$ cat src/rtl/l2_cache_control_if.sv
// l2_cache_control_if
//   Bundles every signal between the L2 sequencing FSM and its neighbours:
//   the L1 arbiter request/response pair, the datapath flags and load
//   strobes, and the physical memory port.
//
//   Handshakes (both sides of the controller):
//     - The arbiter raises mem_read or mem_write and holds it, with the
//       address and data stable, until it sees mem_resp. mem_resp is high for
//       exactly one cycle, and the arbiter drops its request at that edge.
//     - The controller raises pmem_read or pmem_write (never both) and holds
//       it, with pmemaddr_sel and pmemwdata_sel stable, until pmem_resp. The
//       access completes on the clock edge that ends the pmem_resp cycle.
//
//   Modports:
//     slave  - the controller (l2_cache_control)
//     master - the environment (arbiter, datapath, physical memory)
interface l2_cache_control_if;
  // arbiter side
  logic       mem_read;
  logic       mem_write;
  logic       mem_resp;
  // datapath side
  logic [7:0] way_hit;
  logic [7:0] way_dirty;
  logic [6:0] lru_out;
  logic [6:0] lru_in;
  logic       load_lru;
  logic [7:0] load_td;
  logic [7:0] load_v;
  logic [7:0] load_d;
  logic       v_in;
  logic       d_in;
  logic [2:0] pmemwdata_sel;
  logic [3:0] pmemaddr_sel;
  // physical memory side
  logic       pmem_read;
  logic       pmem_write;
  logic       pmem_resp;

  modport slave (
    input  mem_read, mem_write, way_hit, way_dirty, lru_out, pmem_resp,
    output mem_resp, lru_in, load_lru, load_td, load_v, load_d, v_in, d_in,
           pmemwdata_sel, pmemaddr_sel, pmem_read, pmem_write
  );

  modport master (
    output mem_read, mem_write, way_hit, way_dirty, lru_out, pmem_resp,
    input  mem_resp, lru_in, load_lru, load_td, load_v, load_d, v_in, d_in,
           pmemwdata_sel, pmemaddr_sel, pmem_read, pmem_write
  );
endinterface

$ cat src/rtl/l2_cache_control.sv
// l2_cache_control
//   Sequencing FSM for the 8-way L2 cache datapath. Serves one arbiter
//   request at a time, resolves hit/miss from the datapath way flags,
//   maintains the 7-bit tree pseudo-LRU of the indexed set, and on a miss
//   writes back a dirty victim before allocating the line from memory.
//
//   Ports:
//     clk       - clock
//     rst_n     - asynchronous active-low reset
//     bus       - l2_cache_control_if.slave (arbiter, datapath, pmem signals)
//     dbg_state - current FSM state (0 IDLE, 1 LOOKUP, 2 WRITEBACK, 3 ALLOCATE)
module l2_cache_control (
  input  logic               clk,
  input  logic               rst_n,
  l2_cache_control_if.slave  bus,
  output logic [1:0]         dbg_state
);

  typedef enum logic [1:0] {
    IDLE      = 2'd0,
    LOOKUP    = 2'd1,
    WRITEBACK = 2'd2,
    ALLOCATE  = 2'd3
  } state_t;

  state_t     state_q, state_d;
  logic [2:0] victim_q, victim_d;

  logic       hit;
  logic [2:0] hit_way;
  logic [2:0] plru_victim;
  logic [6:0] lru_upd;
  logic       req;

  assign req       = bus.mem_read | bus.mem_write;
  assign hit       = |bus.way_hit;
  assign dbg_state = state_q;

  // Lowest set way wins if the datapath ever reports more than one hit.
  always_comb begin
    hit_way = 3'd0;
    for (int i = 7; i >= 0; i--) begin
      if (bus.way_hit[i]) hit_way = 3'(i);
    end
  end

  // Walk the tree: root picks the half, level 1 the pair, leaf the way.
  always_comb begin
    plru_victim    = 3'd0;
    plru_victim[2] = bus.lru_out[0];
    plru_victim[1] = bus.lru_out[0] ? bus.lru_out[2] : bus.lru_out[1];
    plru_victim[0] = bus.lru_out[3'd3 + {1'b0, plru_victim[2:1]}];
  end

  // Point every node on the accessed way's path away from it.
  always_comb begin
    lru_upd                                 = bus.lru_out;
    lru_upd[0]                              = ~hit_way[2];
    lru_upd[3'd1 + {2'b00, hit_way[2]}]     = ~hit_way[1];
    lru_upd[3'd3 + {1'b0, hit_way[2:1]}]    = ~hit_way[0];
  end

  always_ff @(posedge clk or negedge rst_n) begin
    if (!rst_n) begin
      state_q  <= IDLE;
      victim_q <= 3'd0;
    end else begin
      state_q  <= state_d;
      victim_q <= victim_d;
    end
  end

  always_comb begin
    state_d           = state_q;
    victim_d          = victim_q;
    bus.mem_resp      = 1'b0;
    bus.lru_in        = 7'd0;
    bus.load_lru      = 1'b0;
    bus.load_td       = 8'd0;
    bus.load_v        = 8'd0;
    bus.load_d        = 8'd0;
    bus.v_in          = 1'b0;
    bus.d_in          = 1'b0;
    bus.pmemwdata_sel = 3'd0;
    bus.pmemaddr_sel  = 4'd0;
    bus.pmem_read     = 1'b0;
    bus.pmem_write    = 1'b0;

    case (state_q)
      IDLE: begin
        if (req) state_d = LOOKUP;
      end

      LOOKUP: begin
        if (!req) begin
          // Request vanished (protocol violation); nothing to complete.
          state_d = IDLE;
        end else if (hit) begin
          bus.pmemwdata_sel = hit_way;
          bus.mem_resp      = 1'b1;
          bus.load_lru      = 1'b1;
          bus.lru_in        = lru_upd;
          // A simultaneous read+write is served as a write.
          if (bus.mem_write) begin
            bus.load_td = 8'b1 << hit_way;
            bus.load_d  = 8'b1 << hit_way;
            bus.d_in    = 1'b1;
          end
          state_d = IDLE;
        end else begin
          victim_d = plru_victim;
          state_d  = bus.way_dirty[plru_victim] ? WRITEBACK : ALLOCATE;
        end
      end

      WRITEBACK: begin
        bus.pmem_write    = 1'b1;
        bus.pmemwdata_sel = victim_q;
        bus.pmemaddr_sel  = 4'd1 + {1'b0, victim_q};
        if (bus.pmem_resp) state_d = ALLOCATE;
      end

      ALLOCATE: begin
        bus.pmem_read    = 1'b1;
        bus.pmemaddr_sel = 4'd0;
        if (bus.pmem_resp) begin
          // Fill a clean line; the re-lookup merges any write data.
          bus.load_td = 8'b1 << victim_q;
          bus.load_v  = 8'b1 << victim_q;
          bus.load_d  = 8'b1 << victim_q;
          bus.v_in    = 1'b1;
          bus.d_in    = 1'b0;
          state_d     = LOOKUP;
        end
      end

      default: state_d = IDLE;
    endcase
  end

endmodule

$ cat src/flat_wrapper.sv
// flat-port wrapper written by rule: the top's interface ports become plain ports
module l2_cache_control_flat 
  (clk, rst_n, dbg_state, bus_mem_read, bus_mem_write, bus_way_hit, bus_way_dirty, bus_lru_out, bus_pmem_resp, bus_mem_resp, bus_lru_in, bus_load_lru, bus_load_td, bus_load_v, bus_load_d, bus_v_in, bus_d_in, bus_pmemwdata_sel, bus_pmemaddr_sel, bus_pmem_read, bus_pmem_write);
  l2_cache_control_if bus_i ();
  input  logic clk;
  input  logic rst_n;
  output logic [1:0] dbg_state;
  input wire logic [$bits(bus_i.mem_read)-1:0] bus_mem_read;
  input wire logic [$bits(bus_i.mem_write)-1:0] bus_mem_write;
  input wire logic [$bits(bus_i.way_hit)-1:0] bus_way_hit;
  input wire logic [$bits(bus_i.way_dirty)-1:0] bus_way_dirty;
  input wire logic [$bits(bus_i.lru_out)-1:0] bus_lru_out;
  input wire logic [$bits(bus_i.pmem_resp)-1:0] bus_pmem_resp;
  output wire logic [$bits(bus_i.mem_resp)-1:0] bus_mem_resp;
  output wire logic [$bits(bus_i.lru_in)-1:0] bus_lru_in;
  output wire logic [$bits(bus_i.load_lru)-1:0] bus_load_lru;
  output wire logic [$bits(bus_i.load_td)-1:0] bus_load_td;
  output wire logic [$bits(bus_i.load_v)-1:0] bus_load_v;
  output wire logic [$bits(bus_i.load_d)-1:0] bus_load_d;
  output wire logic [$bits(bus_i.v_in)-1:0] bus_v_in;
  output wire logic [$bits(bus_i.d_in)-1:0] bus_d_in;
  output wire logic [$bits(bus_i.pmemwdata_sel)-1:0] bus_pmemwdata_sel;
  output wire logic [$bits(bus_i.pmemaddr_sel)-1:0] bus_pmemaddr_sel;
  output wire logic [$bits(bus_i.pmem_read)-1:0] bus_pmem_read;
  output wire logic [$bits(bus_i.pmem_write)-1:0] bus_pmem_write;
  assign bus_i.mem_read = bus_mem_read;
  assign bus_i.mem_write = bus_mem_write;
  assign bus_i.way_hit = bus_way_hit;
  assign bus_i.way_dirty = bus_way_dirty;
  assign bus_i.lru_out = bus_lru_out;
  assign bus_i.pmem_resp = bus_pmem_resp;
  assign bus_mem_resp = bus_i.mem_resp;
  assign bus_lru_in = bus_i.lru_in;
  assign bus_load_lru = bus_i.load_lru;
  assign bus_load_td = bus_i.load_td;
  assign bus_load_v = bus_i.load_v;
  assign bus_load_d = bus_i.load_d;
  assign bus_v_in = bus_i.v_in;
  assign bus_d_in = bus_i.d_in;
  assign bus_pmemwdata_sel = bus_i.pmemwdata_sel;
  assign bus_pmemaddr_sel = bus_i.pmemaddr_sel;
  assign bus_pmem_read = bus_i.pmem_read;
  assign bus_pmem_write = bus_i.pmem_write;
  l2_cache_control u_core (.clk(clk), .rst_n(rst_n), .bus(bus_i), .dbg_state(dbg_state));
endmodule
$ cat config.mk
export PLATFORM = asap7
export DESIGN_NAME = l2_cache_control_flat
export DESIGN_NICKNAME = d
export VERILOG_FILES = /design/src/rtl/l2_cache_control_if.sv /design/src/rtl/l2_cache_control.sv /design/src/flat_wrapper.sv
export SDC_FILE = /design/constraint.sdc
export NUM_CORES = 1
export LEC_CHECK = 0
export ABC_AREA = 1
export BUFFER_PORTS_ARGS = -buffer_cell BUFx4_ASAP7_75t_R
export CORE_ASPECT_RATIO = 0.7
export CORE_MARGIN = 1
export CORE_UTILIZATION = 45
export CORNER = BC
export DETAILED_ROUTE_END_ITERATION = 6
export PLACE_DENSITY = 0.81
export SETUP_SLACK_MARGIN = 5.0
export SLEW_MARGIN = 15
export SYNTH_ARGS = -nofsm -noshare
export SYNTH_HDL_FRONTEND = slang
export SYNTH_SLANG_ARGS = --single-unit
$ cat constraint.sdc
# times in ps, capacitances in fF
create_clock -name clk -period 220 [get_ports clk]
set_input_delay 11 -clock clk [delete_from_list [all_inputs] [get_ports clk]]
set_output_delay 11 -clock clk [all_outputs]
set_load 5 [all_outputs]
### Word-level counts from Yosys, hierarchy flattened

Index checks and enable logic that the tools add are counted.

* add/sub/neg operators: 4
* multiply operators: 0
* divide/modulo/power cells: 0
* $lt $le $gt $ge: 6
* equal/unequal tests: 6
* shift operators: 2
* muxes and demuxes: 50
* bitwise logic cells: 5
* reduce and logical (&&, ||, !) cells: 6

Operators by type and width (count)
* 8-bit two-way mux: 5
* 3-bit two-way mux: 10
* 7-bit two-way mux: 3
* 1-bit two-way mux: 17
* 3-bit by 4-bit < comparator with 1-bit output (second input constant): 4
* 8-bit one-hot mux with 2 select lines: 1
* 1-bit by 3-bit << shifter with 8-bit output (first input constant): 2
* 7-bit bitwise mux: 2
* 2-bit two-way mux: 5
* 2-bit one-hot mux with 4 select lines: 1
* 8-bit OR reduction: 1
* 2-bit by 2-bit adder with 3-bit output (first input constant): 2
* 1-bit binary-select mux with 3-bit select: 2
* 1-bit demux with 3-bit select: 2
* 3-bit by 1-bit >= comparator with 1-bit output (second input constant): 2
* 3-bit one-hot mux with 2 select lines: 1
* 3-bit AND reduction: 2
* 1-bit by 3-bit adder with 4-bit output (first input constant): 1
* 2-bit equality test (second input constant): 2
* 4-bit two-way mux: 1
* 2-bit != test (second input constant): 2
* 1-bit inverter: 4
* 1-bit by 1-bit adder with 2-bit output (first input constant): 1
* 2-bit by 1-bit equality test with 1-bit output (second input constant): 1
* 4 further kinds: 5

* register bits after elaboration: 5
* latch bits: 0
* RAM bits: 0
* memory bits (read-only): 0
* word-level logic and storage cells: 81
* memories: 0

### Logic depth before layout (Yosys ltp)

Gate-level depths: netlist (run 1).

* word-level depth: 18
* mapped depth: 10
* gate-level depth less buffers: 10

### Least setup slack after synthesis (run 1)

No wires, ideal clock.

* kind: flip-flop to output port
* start point: register u_core.state_q[0], in the netlist u_core.dbg_state[0]
* end point: output port bus_load_td[6]
* arrival: 201.8 ps
* slack: 7.2 ps
* stages on the path, launching flop included: 6
* buffers on the path: 1
* cells stage by stage: DFFASRHQNx1 NOR2x1 AND3x1 AND3x1 AO21x1 BUFx2

* longest elaborated chain between the ends: 2
* elaborated cells between the ends (all ways): 3
* classes of those cells: eq/ne: 2; mux: 1

RTL lines
* start, declared: RTL line l2_cache_control.sv:26 `state_t state_q, state_d;`
* start signal, assigned: RTL line l2_cache_control.sv:68 `state_q <= state_d;`
* 2-bit equality test or 2-bit by 1-bit equality test with 1-bit output (tied branches)
* 8-bit one-hot mux with 2 select lines (*)
* end, declared: RTL line flat_wrapper.sv:17 `output wire logic [$bits(bus_i.load_td)-1:0] bus_load_td;`

Every way passes the cells marked *; elsewhere a longest branch is shown, timed or not.

### Final worst setup path (run 1)

* start point: register u_core.state_q[0], in the netlist u_core.dbg_state[0]
* end point: output port bus_load_d[2]

* longest elaborated chain between the ends: 2
* elaborated cells between the ends (all ways): 3
* classes of those cells: eq/ne: 2; mux: 1

RTL lines
* 2-bit equality test or 2-bit by 1-bit equality test with 1-bit output (tied branches): RTL line l2_cache_control.sv:89 `case (state_q)`
* 8-bit one-hot mux with 2 select lines (*): RTL line l2_cache_control.sv:89
* end, declared: RTL line flat_wrapper.sv:19 `output wire logic [$bits(bus_i.load_d)-1:0] bus_load_d;`

Marks and branches as above.

==> reports/metrics.csv, run 1 <==
metric,value,unit
status,"complete, no violations",
nets,270,
yosys.area.top_type,DFFASRHQNx1,
core,34.1,um^2
rr_startpoint,u_core.dbg_state[0],
clock_skew,1.53,ps
clock_sinks,5,
initial_core_util,46.0,%
postSynthAreaPerCell,0.0981,um^2
first_global_vias,1591,
setup_viol_count_final,0,
synth_cell_types,22,
drt_iter0_markers,16,
wl_m2,162,um
wirelength,432,um
leakagePower,17.2,nW
yosysSeqAreaShare,12.1,%
pin_count,74,
vias_per_cell,5.84,
die_w,9.06,um
relSlewSlack,84.2,%
ant_nets,0,
drt-wirelength-per-cell,1.56,um
clk_pin_slew,9,ps
crit_arrival,202,ps
syn_inst,160,
gp_congestion,0.516,
hold_viol,0,
htreeDepth,1,
grt_pass1_wl,707,um
endpoint_kind,output pin,
die_area,62.9,um^2
grt.overflow.total,0,
wl_m4,49,um
synth_top_area_share,12.1,%
dr.max_layer_used,M5,
crit_type,reg2out,
hold_path_class,in2async,
mostFrequentLayoutCells,"73 x BUFx4, 23 x INVx1, 17 x NOR2x1, 17 x AO21x1, 15 x NAND2x1",
clockRootBuffer,BUFx2,
cap_violations,0,
dp_hpwl,387,um
period_needed,213,ps
reg2regPathDepth,8,
pre_cts_ws,33.5,ps
cellPowerDensity,21400,nW/um^2
die_h,6.94,um
post-route-period-util,96.9,%
worst_setup_path_start_kind,register,
rows,18,
reg2reg_slack,39,ps
tns,0,ps
reg2reg_to,u_core.dbg_state[0],
cts_buffers,3,
max_freq,4690,MHz
diodes,0,
clk-insertion-delay-late,27,ps
worst_pin_slew,50.7,ps
syn_area,15.7,um^2
vias,1619,
worstPathRequired,209,ps
critical_path_peak_fanout,5,
port_buffers,73,
wl_m3,192,um
grtUsageTotal,8.62,%
yosys_warnings,1,
dr.pass1.iters,2,
synthTopCellsByArea,"DFFASRHQNx1 12%, NOR2x1 10%, AO21x1 9.5%",
layout-drive-gt1-share,53.9,%
clockBufferDepth,2,
drc,0,
grt_max_degree,9,
fill_cells,192,
area_growth,58.8,%
ir_drop,4.08,mV
final_common_cell,BUFx4,
finalWorstSetupSlack,6.78,ps
rsz0062_at_grt,true,
cts_tree,done,
ys_ff_latch,5,
drv_slew,0,
==> cell type report <==
type / count / area [um^2] / area share, %
sequential: 5 / 1.90 / 7.61
clock buffer: 4 / 0.292 / 1.17
inverter: 30 / 1.50 / 6.03
tap: 36 / 1.05 / 4.21
timing repair buffer: 83 / 8.35 / 33.5
multi-input combinational: 114 / 11.6 / 46.6
tie: 5 / 0.219 / 0.878
==> synthesized netlist by cell type, drive strengths merged <==
library cell   n
INV           30
NOR2          26
NAND2         19
AO21          17
AND3          11
AND2          10
BUF           10
OAI21         10
AOI21          7
DFFASRHQN      5
OA21           4
AO32           3
OA211          3
OR2            3
AO22           1
TIEHI          1
==> stage by stage <==
step / instances / hold WS [ps] / cell area [um^2] / util [%] / total power, mW
4_1_cts: 272 / 5.39 / 24.3 / 71.1 / 0.494
5_1_grt: 277 / 5.50 / 24.9 / 73.0 / 0.550
2_1_floorplan: 164 / -5.90 / 15.9 / - / 0.324
3_3_place_gp: 264 / 10.7 / 23.6 / 69.3 / 0.442
6_report: 277 / 6.18 / 24.9 / 73.0 / 0.533
3_5_place_dp: 264 / 10.8 / 23.6 / 69.3 / 0.446
==> worst max path at each step <==
stage	depth (start not counted)	slack (ps)	end	start
finish	6	7	bus_load_d[2]	u_core.dbg_state[0]
global route	7	2	bus_pmemaddr_sel[2]	u_core.dbg_state[1]
CTS	5	6	bus_load_td[6]	u_core.dbg_state[0]
detailed placement	7	33	bus_load_td[1]	u_core.dbg_state[1]
global placement	7	36	bus_load_td[5]	u_core.dbg_state[1]
floorplan	5	7	bus_load_td[6]	u_core.dbg_state[0]
==> power by group <==
group	internal, mW	leakage [nW]	total, mW	switching, mW
clock network	0.0238	0.174	0.0386	0.0148
logic	0.211	16.5	0.438	0.227
registers	0.0398	0.554	0.0561	0.0164
==> cell families (layout without fill, tap and decap cells) <==
logic type | after synthesis | in the layout | share of synthesized area (%)
buffers and inverters | 40 | 117 | 14.3
and+or+nand+nor | 69 | 69 | 43.3
other | 1 | 5 | 0.279
DFF | 5 | 5 | 12.1
AOI/OAI and AO/OA | 45 | 45 | 30.0
==> registers in the layout, indices dropped and copies added (netlist names) <==
signal / flops
u_core.dbg_state: 2
u_core.victim_q: 3
==> worst max-delay path, stage by stage (launching register included) <==
cell	delay (ps)
DFFASRHQNx1	60
BUFx6f	22
NOR2x2	9
AND3x2	25
AND3x1	21
AO21x1	15
BUFx4	22
==> metal layers <==
metal	global-route usage, %	vias up
M1	-	661
M2	19.3	817
M3	16.1	107
M4	2.97	34
M5	4.04	0
M6	0	0
M7	0	-
==> what timing repair did <==
action	in CTS	in global routing
resized for setup	0	8
setup endpoints to repair	3	18
setup buffers	2	5
pin swaps	0	4
hold buffers	2	0
hold endpoints to repair	5	0
No activity file was read; power rests on OpenSTA's default activity.
==> run 2: changes to the inputs <==
CORE_UTILIZATION = 49   (was 45)
PLACE_DENSITY = 0.87   (was 0.81)
clock period = 260 ps   (was 220 ps; I/O delays follow)
==> run 2 against run 1 <==
Register-to-register slack improved by 27 ps. Power down 24%. Largest cell class unchanged. First-iteration DRC count grew 100%. Highest routed layer unchanged. Via count shrank 2.6%.
==> reports/metrics.csv, run 2 (synthesized netlist as in run 1, its figures left out) <==
metric,value,unit
cts_resized,0,
area_growth,52.6,%
grt_pass1_wl,704,um
htreeDepth,1,
rsz0062_at_grt,false,
ir_drop,3.30,mV
hold_path_class,in2async,
max_freq,4290,MHz
cts_tree,done,
setup_viol_count_final,0,
die_area,59.0,um^2
worst_pin_slew,61.8,ps
core,30.7,um^2
period_needed,233,ps
diodes,0,
grt_max_degree,9,
crit_type,reg2out,
fill_cells,185,
hold_viol,0,
drv_slew,0,
critical_path_peak_fanout,8,
initial_core_util,51.0,%
gp_congestion,0.516,
drt_iter0_markers,32,
cts_buffers,3,
grt.overflow.total,0,
reg2reg_slack,66,ps
ant_nets,0,
die_w,8.76,um
clk-insertion-delay-late,27,ps
endpoint_kind,output pin,
top_register,u_core.victim_q,
pin_count,74,
dp_hpwl,387,um
vias_per_cell,5.91,
relSlewSlack,80.7,%
drt-wirelength-per-cell,1.62,um
first_global_vias,1609,
rows,17,
port_buffers,73,
final_common_cell,BUFx4,
die_h,6.73,um
totalPowerFinal,407,uW
reg2reg_to,u_core.dbg_state[0],
layout-drive-gt1-share,48.9,%
crit_arrival,220,ps
vias,1577,
worst_setup_path_start_kind,register,
clockRootBuffer,BUFx2,
clock_skew,1.69,ps
clockBufferDepth,2,
grtUsageTotal,9.34,%
mostFrequentLayoutCells,"73 x BUFx4, 27 x INVx1, 18 x NOR2x1",
reg2regPathDepth,9,
worstPathRequired,247,ps
nets,262,
largest_reg_flops,3,
post-route-period-util,89.7,%
drc,0,
cellPowerDensity,17000,nW/um^2
rr_startpoint,u_core.dbg_state[1],
leakagePower,16.2,nW
clock_sinks,5,
dr.pass1.iters,3,
status,"complete, no violations",
wirelength,433,um
tns,0,ps
cap_violations,0,
clk_pin_slew,10,ps
run 2: cell types whose count changed in the layout (fill, tap and decap cells not counted), sizes merged:
cell  change
BUF       -8
run 2: cell type report:
| type | instances | area (um^2) | area share (%) |
|---|---|---|---|
| Tap cell | 34 | 0.991 | 4.14 |
| Tie cell | 5 | 0.219 | 0.914 |
| Sequential cell | 5 | 1.90 | 7.92 |
| Clock buffer | 4 | 0.292 | 1.22 |
| Timing Repair Buffer | 75 | 7.60 | 31.7 |
| Multi-Input combinational cell | 114 | 11.5 | 48.1 |
| Inverter | 30 | 1.44 | 6.03 |
run 2: worst max-delay path by stage:
stage / startpoint / end / slack, ps / cells after the start
floorplan: u_core.dbg_state[0] / bus_load_td[6] / 45 / 5
CTS: u_core.dbg_state[1] / bus_lru_in[3] / 29 / 7
global placement: u_core.dbg_state[1] / bus_lru_in[3] / 63 / 7
global route: u_core.dbg_state[1] / bus_lru_in[3] / 21 / 7
detailed placement: u_core.dbg_state[1] / bus_lru_in[3] / 59 / 7
finish: u_core.dbg_state[1] / bus_lru_in[3] / 27 / 7
run 2: what timing repair did:
| item | 4_1_cts | 5_1_grt |
|---|---|---|
| endpoints found under the hold margin | 5 | 0 |
| setup buffers | 0 | 0 |
| hold buffers | 2 | 0 |
run 2: worst max-delay path, cell delays in order, from the launching register on:
cell and delay (ps):
DFFASRHQNx1 65, INVx5 14, NOR2x2 13, AND2x4 20, INVx1 11, NOR2x2 14
OA211x2 31, BUFx4 22
run 2: power breakdown:
part	internal (mW)	leakage, nW	switching, mW
clock	0.0201	0.174	0.0133
combinational	0.145	15.4	0.177
sequential	0.0336	0.554	0.0173
total	0.199	16.2	0.208
run 2: through the flow:
step	setup WS [ps]	util (%)	cell area (um^2)	cells	hold slack, ps
floorplan	45.2	-	15.9	164	-3.90
finish	26.7	77.9	23.9	267	6.75
global route	21.1	77.9	23.9	267	6.50
global placement	63.0	76.5	23.5	261	12.5
CTS	28.8	77.9	23.9	267	7.04
detailed placement	59.0	76.5	23.5	261	13.0
run 2: per-layer routing:
metal | wire length [um] | global-route usage, % | vias to the layer above
M1 | - | - | 645
M4 | 43 | 3.01 | 40
M7 | 0 | 0 | -
M2 | 158 | 18.6 | 787
M3 | 199 | 20.2 | 105
M5 | 32 | 3.77 | 0
M6 | 0 | 0 | 0
==> run 3: changes to the inputs <==
CORE_UTILIZATION = 50   (was 49)
CTS_BUF_LIST = BUFx2_ASAP7_75t_R BUFx4_ASAP7_75t_R BUFx8_ASAP7_75t_R   (was not set)
PLACE_DENSITY = 0.86   (was 0.87)
==> run 3 against run 2 <==
Non-clock buffer count stayed put. Die area decreased by 1.4%. Sequential share of layout area stayed put. Critical endpoint unchanged. Wire length fell by 5.1%. Hold slack gained 3.5 ps. Power fell by 0.37%. Utilization up 0.63 points.
==> reports/metrics.csv, run 3 (synthesized netlist as in run 1, its figures left out) <==
metric,value,unit
status,"complete, no violations",
die_w,8.70,um
top_register,u_core.victim_q,
clockBufferDepth,2,
worst_setup_path_start_kind,register,
final_common_cell,BUFx4,
hold_path_class,in2async,
port_buffers,73,
ir_drop,3.35,mV
cts_tree,done,
wirelength,411,um
tns,0,ps
cts_setup_buffers,0,
pre_cts_ws,60.5,ps
clockRootBuffer,BUFx2,
area_growth,52.6,%
first_global_vias,1561,
fin_util,78.5,%
p_sw,206,uW
critical_path_peak_fanout,8,
rsz0062_at_grt,false,
dp_hpwl,387,um
reg2reg_to,u_core.dbg_state[0],
seq_power_share,12.5,%
rr_startpoint,u_core.dbg_state[1],
crit_type,reg2out,
grt_pass1_wl,693,um
cts_resized,0,
cellPowerDensity,16900,nW/um^2
gp_congestion,0.540,
fill_cells,172,
worst_pin_slew,60.5,ps
hold_viol,0,
clk_pin_slew,9,ps
layout-drive-gt1-share,48.9,%
reg2regPathDepth,9,
reg2reg_slack,65,ps
htreeDepth,1,
grt_max_degree,9,
die_area,58.1,um^2
hold_slack,10.2,ps
ant_nets,0,
finalWorstSetupSlack,30.5,ps
cp-startpoint,u_core.dbg_state[1],
setup_viol_count_final,0,
clk-insertion-delay-late,26,ps
dr.pass1.iters,3,
period_needed,230,ps
cap_violations,0,
clock_skew,0.858,ps
p_int,199,uW
clock_sinks,5,
nets,262,
initial_core_util,51.5,%
crit_arrival,217,ps
worstPathRequired,247,ps
drv_slew,0,
grtUsageTotal,9.26,%
leakagePower,16.2,nW
max_freq,4360,MHz
pwr-share-clk,8.0,%
vias,1588,
relSlewSlack,81.1,%
grt.overflow.total,0,
drc,0,
core,30.5,um^2
swShare,51.0,%
mostFrequentLayoutCells,"73 x BUFx4, 27 x INVx1, 18 x NOR2x1",
vias_per_cell,5.95,
cts-hold-fix-buffers,2,
post-route-period-util,88.3,%
drt-wirelength-per-cell,1.54,um
pin_count,74,
combPwrFrac,79.5,%
cts_buffers,3,
largest_reg_flops,3,
drt_iter0_markers,11,
diodes,0,
rows,17,
endpoint_kind,output pin,
totalPowerFinal,405,uW
die_h,6.69,um
==> run 3: cell counts in the layout (fill, tap and decap cells not counted) <==
Identical to the previous run, type by type.
==> run 3: critical path: stages, from the launching register on <==
cell and delay [ps]:
DFFASRHQNx1 64, INVx5 14, NOR2x2 13, AND2x4 20, INVx1 11, NOR2x2 13
OA211x2 30, BUFx4 22
==> run 3: final cells by class <==
cell class,instances,area (um^2),share of cell area [%]
tap,34,0.991,4.14
tie,5,0.219,0.914
multi-input combinational,114,11.5,48.1
timing repair buffer,75,7.60,31.7
clock buffer,4,0.292,1.22
sequential,5,1.90,7.92
inverter,30,1.44,6.03
==> run 3: metrics by stage <==
| step | cells | instance area [um^2] |
|---|---|---|
| 2_1_floorplan | 164 | 15.9 |
| 3_3_place_gp | 261 | 23.5 |
| 3_5_place_dp | 261 | 23.5 |
| 4_1_cts | 267 | 23.9 |
| 5_1_grt | 267 | 23.9 |
| 6_report | 267 | 23.9 |
==> run 3: worst max-delay path by stage <==
stage | endpoint | cells after the start
final | bus_lru_in[3] | 7
after global routing | bus_lru_in[3] | 7
after CTS | bus_lru_in[3] | 7
after detailed placement | bus_lru_in[3] | 7
after global placement | bus_lru_in[3] | 7
after floorplan | bus_load_td[6] | 5
==> run 3: power groups by stage <==
stage          logic [mW]  registers, mW  clock network [mW]
2_1_floorplan       0.231         0.0430                   0
3_3_place_gp        0.320         0.0504                   0
3_5_place_dp        0.323         0.0510                   0
4_1_cts             0.324         0.0507              0.0323
5_1_grt             0.332         0.0515              0.0340
6_report            0.322         0.0507              0.0323
==> run 3: per-layer routing <==
| metal | routed length (um) | global-route usage, % |
|---|---|---|
| M2 | 149 | 19.7 |
| M3 | 184 | 18.3 |
| M4 | 55 | 4.55 |
| M5 | 21 | 2.53 |
| M6 | 0 | 0 |
| M7 | 0 | 0 |
